===== config.mk =====
export PLATFORM = ihp-sg13g2
export DESIGN_NAME = alu_arbiter_flat
export DESIGN_NICKNAME = d
export VERILOG_FILES = /design/src/rtl/alu_arbiter_if.sv /design/src/rtl/alu_arbiter.sv /design/src/flat_wrapper.sv
export SDC_FILE = /design/constraint.sdc
export NUM_CORES = 1
export LEC_CHECK = 0
export BUFFER_PORTS_ARGS = -buffer_cell sg13g2_buf_2
export CORE_MARGIN = 20
export CORE_UTILIZATION = 39
export DETAILED_ROUTE_END_ITERATION = 10
export HOLD_SLACK_MARGIN = 0.02
export PLACE_DENSITY = 0.78
export SYNTH_ARGS = -nofsm -noshare
export SYNTH_HDL_FRONTEND = slang
export SYNTH_SLANG_ARGS = --single-unit

===== constraint.sdc =====
create_clock -name clk -period 1 [get_ports clk]
set_clock_uncertainty 0.1 [all_clocks]
set_input_delay 0.05 -clock clk [delete_from_list [all_inputs] [get_ports clk]]
set_output_delay 0.05 -clock clk [all_outputs]
set_load 0.01 [all_outputs]

===== src/rtl/alu_arbiter_if.sv =====
// ---------------------------------------------------------------------------
// alu_arbiter_if
//   Bundles the requester handshakes, the response slots and the shared ALU
//   connection of alu_arbiter into one interface.
//   master : the system side. It drives the requests, consumes the responses
//            and returns alu_out from the external combinational ALU.
//   slave  : the arbiter side (alu_arbiter).
//   Signals
//     reqN_valid/ready/a/b/sel : request handshake and operands for N = 0, 1
//     rspN_valid/ready/data    : registered result slot for N = 0, 1
//     alu_a/alu_b/alu_sel      : operands routed to the shared ALU
//     alu_out                  : result from the shared ALU, same cycle
// ---------------------------------------------------------------------------
interface alu_arbiter_if #(
  parameter int DATA_W = 32,
  parameter int SEL_W  = 4
);
  logic              req0_valid;
  logic              req0_ready;
  logic [DATA_W-1:0] req0_a;
  logic [DATA_W-1:0] req0_b;
  logic [SEL_W-1:0]  req0_sel;
  logic              req1_valid;
  logic              req1_ready;
  logic [DATA_W-1:0] req1_a;
  logic [DATA_W-1:0] req1_b;
  logic [SEL_W-1:0]  req1_sel;
  logic              rsp0_valid;
  logic              rsp0_ready;
  logic [DATA_W-1:0] rsp0_data;
  logic              rsp1_valid;
  logic              rsp1_ready;
  logic [DATA_W-1:0] rsp1_data;
  logic [DATA_W-1:0] alu_a;
  logic [DATA_W-1:0] alu_b;
  logic [SEL_W-1:0]  alu_sel;
  logic [DATA_W-1:0] alu_out;

  modport master (
    output req0_valid, req0_a, req0_b, req0_sel,
    output req1_valid, req1_a, req1_b, req1_sel,
    output rsp0_ready, rsp1_ready, alu_out,
    input  req0_ready, req1_ready,
    input  rsp0_valid, rsp0_data, rsp1_valid, rsp1_data,
    input  alu_a, alu_b, alu_sel
  );

  modport slave (
    input  req0_valid, req0_a, req0_b, req0_sel,
    input  req1_valid, req1_a, req1_b, req1_sel,
    input  rsp0_ready, rsp1_ready, alu_out,
    output req0_ready, req1_ready,
    output rsp0_valid, rsp0_data, rsp1_valid, rsp1_data,
    output alu_a, alu_b, alu_sel
  );
endinterface


===== src/rtl/alu_arbiter.sv =====
// ---------------------------------------------------------------------------
// alu_arbiter
//   Shares one combinational ALU between two requesters. It grants at most
//   one operation per cycle in round-robin order, routes the granted
//   operands to the ALU, and registers the ALU result into that requester's
//   response slot, which has its own valid/ready handshake.
//   Ports
//     clk          : clock, rising edge
//     rst_n        : synchronous reset, active low
//     bus (slave)  : requests, response slots and ALU connection
//     gnt_cnt0/1   : saturating grant counters      (ALU_ARB_STATS_EN only)
//     conflict_cnt : saturating contention counter  (ALU_ARB_STATS_EN only)
//   Configuration macro
//     ALU_ARB_STATS_EN : when defined, adds the statistics counters and their
//                        output ports.
// ---------------------------------------------------------------------------
module alu_arbiter #(
  parameter int DATA_W = 32,
  parameter int SEL_W  = 4,
  parameter int CNT_W  = 16
) (
  input  logic             clk,
  input  logic             rst_n,
  alu_arbiter_if.slave     bus
`ifdef ALU_ARB_STATS_EN
  ,
  output logic [CNT_W-1:0] gnt_cnt0,
  output logic [CNT_W-1:0] gnt_cnt1,
  output logic [CNT_W-1:0] conflict_cnt
`endif
);

  // Requester-indexed views of the interface, so both slots share one code path.
  logic [1:0]        w_req_valid;
  logic [1:0]        w_rsp_ready;
  logic [DATA_W-1:0] w_req_a   [2];
  logic [DATA_W-1:0] w_req_b   [2];
  logic [SEL_W-1:0]  w_req_sel [2];
  logic [1:0]        w_elig;
  logic [1:0]        w_gnt;

  logic [1:0]        r_rsp_valid;
  logic [DATA_W-1:0] r_rsp_data [2];
  logic              r_last_gnt;   // index of the requester granted most recently

  assign w_req_valid  = {bus.req1_valid, bus.req0_valid};
  assign w_rsp_ready  = {bus.rsp1_ready, bus.rsp0_ready};
  assign w_req_a[0]   = bus.req0_a;
  assign w_req_a[1]   = bus.req1_a;
  assign w_req_b[0]   = bus.req0_b;
  assign w_req_b[1]   = bus.req1_b;
  assign w_req_sel[0] = bus.req0_sel;
  assign w_req_sel[1] = bus.req1_sel;

  // A requester is eligible when its slot is empty or is being drained this
  // same cycle; this keeps per-requester throughput at one op per cycle.
  for (genvar gi = 0; gi < 2; gi++) begin : g_elig
    assign w_elig[gi] = w_req_valid[gi] && (!r_rsp_valid[gi] || w_rsp_ready[gi]);
  end

  // Round-robin: when both are eligible, the one not granted last time wins.
  // No grant at all while reset is asserted.
  always_comb begin
    w_gnt = 2'b00;
    if (rst_n) begin
      if (w_elig == 2'b11) begin
        w_gnt = r_last_gnt ? 2'b01 : 2'b10;
      end else begin
        w_gnt = w_elig;
      end
    end
  end

  assign bus.req0_ready = w_gnt[0];
  assign bus.req1_ready = w_gnt[1];

  // Operand mux to the ALU; idle cycles present zeros.
  always_comb begin
    bus.alu_a   = '0;
    bus.alu_b   = '0;
    bus.alu_sel = '0;
    if (w_gnt[0]) begin
      bus.alu_a   = w_req_a[0];
      bus.alu_b   = w_req_b[0];
      bus.alu_sel = w_req_sel[0];
    end else if (w_gnt[1]) begin
      bus.alu_a   = w_req_a[1];
      bus.alu_b   = w_req_b[1];
      bus.alu_sel = w_req_sel[1];
    end
  end

  always_ff @(posedge clk) begin
    if (!rst_n) begin
      r_last_gnt <= 1'b1;
    end else if (w_gnt[1]) begin
      r_last_gnt <= 1'b1;
    end else if (w_gnt[0]) begin
      r_last_gnt <= 1'b0;
    end
  end

  // Response slots. A grant takes priority over a drain, so a slot that is
  // drained and refilled in the same cycle stays valid with the new result.
  always_ff @(posedge clk) begin
    for (int i = 0; i < 2; i++) begin
      if (!rst_n) begin
        r_rsp_valid[i] <= 1'b0;
        r_rsp_data[i]  <= '0;
      end else if (w_gnt[i]) begin
        r_rsp_valid[i] <= 1'b1;
        r_rsp_data[i]  <= bus.alu_out;
      end else if (w_rsp_ready[i]) begin
        r_rsp_valid[i] <= 1'b0;
      end
    end
  end

  assign bus.rsp0_valid = r_rsp_valid[0];
  assign bus.rsp1_valid = r_rsp_valid[1];
  assign bus.rsp0_data  = r_rsp_data[0];
  assign bus.rsp1_data  = r_rsp_data[1];

`ifdef ALU_ARB_STATS_EN
  localparam logic [CNT_W-1:0] CNT_MAX = '1;

  // Index 0/1 are the per-requester grant counters, index 2 counts contention.
  logic [2:0]       w_cnt_inc;
  logic [CNT_W-1:0] r_cnt [3];

  assign w_cnt_inc = {(w_elig == 2'b11), w_gnt[1], w_gnt[0]};

  always_ff @(posedge clk) begin
    for (int i = 0; i < 3; i++) begin
      if (!rst_n) begin
        r_cnt[i] <= '0;
      end else if (w_cnt_inc[i] && (r_cnt[i] != CNT_MAX)) begin
        r_cnt[i] <= r_cnt[i] + 1'b1;
      end
    end
  end

  assign gnt_cnt0     = r_cnt[0];
  assign gnt_cnt1     = r_cnt[1];
  assign conflict_cnt = r_cnt[2];
`endif

endmodule


===== src/flat_wrapper.sv =====
// flat-port wrapper written by rule: the top's interface ports become plain ports
module alu_arbiter_flat 
#(
  parameter int DATA_W = 32,
  parameter int SEL_W  = 4,
  parameter int CNT_W  = 16
)
  (clk, rst_n, bus_req0_valid, bus_req0_a, bus_req0_b, bus_req0_sel, bus_req1_valid, bus_req1_a, bus_req1_b, bus_req1_sel, bus_rsp0_ready, bus_rsp1_ready, bus_alu_out, bus_req0_ready, bus_req1_ready, bus_rsp0_valid, bus_rsp0_data, bus_rsp1_valid, bus_rsp1_data, bus_alu_a, bus_alu_b, bus_alu_sel);
  alu_arbiter_if #(.DATA_W(DATA_W), .SEL_W(SEL_W)) bus_i ();
  input  logic clk;
  input  logic rst_n;
  input wire logic [$bits(bus_i.req0_valid)-1:0] bus_req0_valid;
  input wire logic [$bits(bus_i.req0_a)-1:0] bus_req0_a;
  input wire logic [$bits(bus_i.req0_b)-1:0] bus_req0_b;
  input wire logic [$bits(bus_i.req0_sel)-1:0] bus_req0_sel;
  input wire logic [$bits(bus_i.req1_valid)-1:0] bus_req1_valid;
  input wire logic [$bits(bus_i.req1_a)-1:0] bus_req1_a;
  input wire logic [$bits(bus_i.req1_b)-1:0] bus_req1_b;
  input wire logic [$bits(bus_i.req1_sel)-1:0] bus_req1_sel;
  input wire logic [$bits(bus_i.rsp0_ready)-1:0] bus_rsp0_ready;
  input wire logic [$bits(bus_i.rsp1_ready)-1:0] bus_rsp1_ready;
  input wire logic [$bits(bus_i.alu_out)-1:0] bus_alu_out;
  output wire logic [$bits(bus_i.req0_ready)-1:0] bus_req0_ready;
  output wire logic [$bits(bus_i.req1_ready)-1:0] bus_req1_ready;
  output wire logic [$bits(bus_i.rsp0_valid)-1:0] bus_rsp0_valid;
  output wire logic [$bits(bus_i.rsp0_data)-1:0] bus_rsp0_data;
  output wire logic [$bits(bus_i.rsp1_valid)-1:0] bus_rsp1_valid;
  output wire logic [$bits(bus_i.rsp1_data)-1:0] bus_rsp1_data;
  output wire logic [$bits(bus_i.alu_a)-1:0] bus_alu_a;
  output wire logic [$bits(bus_i.alu_b)-1:0] bus_alu_b;
  output wire logic [$bits(bus_i.alu_sel)-1:0] bus_alu_sel;
  assign bus_i.req0_valid = bus_req0_valid;
  assign bus_i.req0_a = bus_req0_a;
  assign bus_i.req0_b = bus_req0_b;
  assign bus_i.req0_sel = bus_req0_sel;
  assign bus_i.req1_valid = bus_req1_valid;
  assign bus_i.req1_a = bus_req1_a;
  assign bus_i.req1_b = bus_req1_b;
  assign bus_i.req1_sel = bus_req1_sel;
  assign bus_i.rsp0_ready = bus_rsp0_ready;
  assign bus_i.rsp1_ready = bus_rsp1_ready;
  assign bus_i.alu_out = bus_alu_out;
  assign bus_req0_ready = bus_i.req0_ready;
  assign bus_req1_ready = bus_i.req1_ready;
  assign bus_rsp0_valid = bus_i.rsp0_valid;
  assign bus_rsp0_data = bus_i.rsp0_data;
  assign bus_rsp1_valid = bus_i.rsp1_valid;
  assign bus_rsp1_data = bus_i.rsp1_data;
  assign bus_alu_a = bus_i.alu_a;
  assign bus_alu_b = bus_i.alu_b;
  assign bus_alu_sel = bus_i.alu_sel;
  alu_arbiter #(.DATA_W(DATA_W), .SEL_W(SEL_W), .CNT_W(CNT_W)) u_core (.clk(clk), .rst_n(rst_n), .bus(bus_i));
endmodule

==> results.json <==
{
  "final_cell_mix": "buf_2, a22oi_1, tiehi",
  "cts.sinks": 67,
  "failed_checks": "negative hold slack, max-fanout violations, negative setup slack",
  "portBuffers": 309,
  "final_cell_area_um2": 13000,
  "gp_congestion": 0.660,
  "hold_depth": 5,
  "io_pins": 310,
  "worst_r2r_endpoint": "u_core.r_rsp_data[1][10]",
  "rsz0062_at_grt": "true",
  "crit_path_start_kind": "register",
  "ys_seq_elements": 67,
  "dr.pass1.iters": 4,
  "min_period_ps": 1560,
  "vdd_drop_max_mv": 8.62,
  "rows": 34,
  "die_w_um": 173,
  "taps": 0,
  "fin_ws_ps": -563,
  "core_area_um2": 17100,
  "dieHeight_um": 173,
  "htree_levels": 4,
  "syn_area_per_cell_um2": 15.0,
  "pre_cts_ws_ps": -237,
  "antenna_found_initial": 0,
  "fin_util_pct": 75.8,
  "final_common_cell": "buf_2",
  "insertion_delay_ps": 320,
  "period_share_pct": 156,
  "reg2regPathDepth": 9,
  "start_util_pct": 40.6,
  "hold_buffers": 34,
  "drv_fanout": 1,
  "crit_path_frequent_cell": "buf_4",
  "p_leak_uw": 0.400,
  "dp_hpwl_um": 20800,
  "root_buffer": "buf_4",
  "crit_chain": "nand2b_1, a221oi_1, buf_4, buf_4, a22oi_1, nor2_2, buf_2",
  "grt_max_degree": 17,
  "netlist_area_um2": 6930,
  "yosysSeqAreaShare_pct": 47.4,
  "ff2ff_setup_slack_ps": -390,
  "ant_nets": 0,
  "worst_slew_pin_slew_ps": 197,
  "vias_per_cell": 5.39,
  "die-area_um2": 30000,
  "synth_area_leader_cell": "dfrbpq_1",
  "fmax_mhz": 640,
  "area_growth_syn_to_layout_pct": 86.9,
  "wl_per_cell_um": 27.8,
  "crit_path_max_fanout": 8,
  "drive_gt1_share_pct": 50.2,
  "worstPathArrival_ps": 1410,
  "drv_cap": 0,
  "yosys_warnings": 1,
  "hold_viol": 1,
  "grt_pass1_wl_um": 38700,
  "total_power_uw": 7850,
  "drc": 0,
  "clock_path_buffers": 2,
  "min_from": "bus_req1_valid",
  "vias": 5233,
  "power_density_nw_per_um2": 606,
  "cp-end-kind": "primary output",
  "overflow": 0,
  "path_class": "register to primary output",
  "final_nets": 1133,
  "cts.clk_slew.worst_paths_ps": 30,
  "cts_tree": "built",
  "finalWirelength_um": 27000,
  "status": "finished with violations",
  "crit_required_ps": 850,
  "diodes": 0,
  "postPlaceCellArea_um2": 10900,
  "syn_inst": 462,
  "crit_path_start": "u_core.r_rsp_valid[0]",
  "slowest_stage": "a221oi_1",
  "synthTopCellsByArea": "dfrbpq_1, a22oi_1, a21oi_1",
  "synth.top_cell.area_share_pct": 47.4,
  "finalMaxSlewViolations": 0,
  "grt_usage_pct": 11.5,
  "whs_ps": -59.2,
  "setup_violations": 136,
  "holdPathEnd": "u_core.r_last_gnt",
  "synth_cell_types": 14,
  "numCtsBuffers": 17,
  "grt_pass1_vias": 5015,
  "max_stage_delay_ps": 200,
  "r2r_start": "u_core.r_rsp_valid[0]",
  "drt_iter0_markers": 308,
  "min_path_type": "primary input to register",
  "maxSlewHeadroom_pct": 92.1
}
==> synth_stat cells <==
cell      count
a22oi_1      68
a21oi_1      67
buf_1        15
nand2_1      67
buf_2        14
dfrbpq_1     67
a221oi_1      2
and2_1        1
inv_1         7
nand2b_1     66
nor2_1       70
tiehi         1
buf_8        16
nor2b_1       1
==> cell families (layout without fill, tap and decap cells) <==
kind of cell	after synthesis	count (layout)	synth area share, %
buf+inv	52	494	9.40
compound gates	137	137	19.8
simple gates	205	205	23.3
flops	67	67	47.4
other cells	1	67	0.105
==> cell type report <==
| type | instances | area (um2) |
|---|---|---|
| Multi-Input combinational cell | 342 | 3300 |
| Sequential cell | 67 | 3290 |
| Fill cell | 718 | 4140 |
| Tie cell | 67 | 486 |
| Clock buffer | 17 | 392 |
| Clock inverter | 13 | 70.8 |
| Timing Repair Buffer | 457 | 5360 |
| Inverter | 7 | 56.2 |
==> routing by layer <==
| metal | track usage [%] | routed length, um |
|---|---|---|
| Metal2 | 32.1 | 15000 |
| Metal3 | 15.6 | 10500 |
| Metal4 | 0.389 | 1540 |
| Metal5 | 0 | 8 |
==> timing repair <==
item / 4_1_cts / 5_1_grt
resized for setup: 75 / 45
endpoints found under the hold margin: 67 / 2
pin swaps: 40 / 44
setup buffers: 21 / 10
setup endpoints to repair: 136 / 136
==> sequential cells by signal, indices dropped and copies added (netlist names) <==
name,flops
u_core.r_last_gnt,1
u_core.r_rsp_data,64
u_core.r_rsp_valid,2
==> power breakdown <==
part | internal [uW] | switching (uW) | total [uW]
combinational | 1100 | 822 | 1920
clock | 1240 | 798 | 2040
sequential | 3830 | 58.1 | 3890
total | 6170 | 1680 | 7850
==> stage by stage <==
step           TNS (ps)  hold WS [ps]  cells
3_5_place_dp     -23920           131    878
6_report         -51900         -59.2    970
4_1_cts          -48830         -76.1    963
3_3_place_gp     -15570           124    878
5_1_grt          -60960         -56.5    970
2_1_floorplan     -3820          55.8    528
==> worst max path at each step <==
| stage | depth (start not counted) | endpoint | slack, ps |
|---|---|---|---|
| 4_1_cts | 8 | bus_alu_sel[1] | -530 |
| 2_1_floorplan | 7 | u_core.r_rsp_data[1][0] | -50 |
| 5_1_grt | 8 | bus_alu_sel[1] | -620 |
| 6_report | 7 | bus_alu_b[9] | -560 |
| 3_3_place_gp | 7 | bus_alu_b[14] | -160 |
| 3_5_place_dp | 7 | bus_alu_b[3] | -240 |
==> critical path: cells and delay by family, from the launching register on <==
family,cells,cell delay (ps)
simple gates,2,150
buf+inv,3,430
compound gates,2,320
flops,1,190
Power figures use the tool's default switching activity.
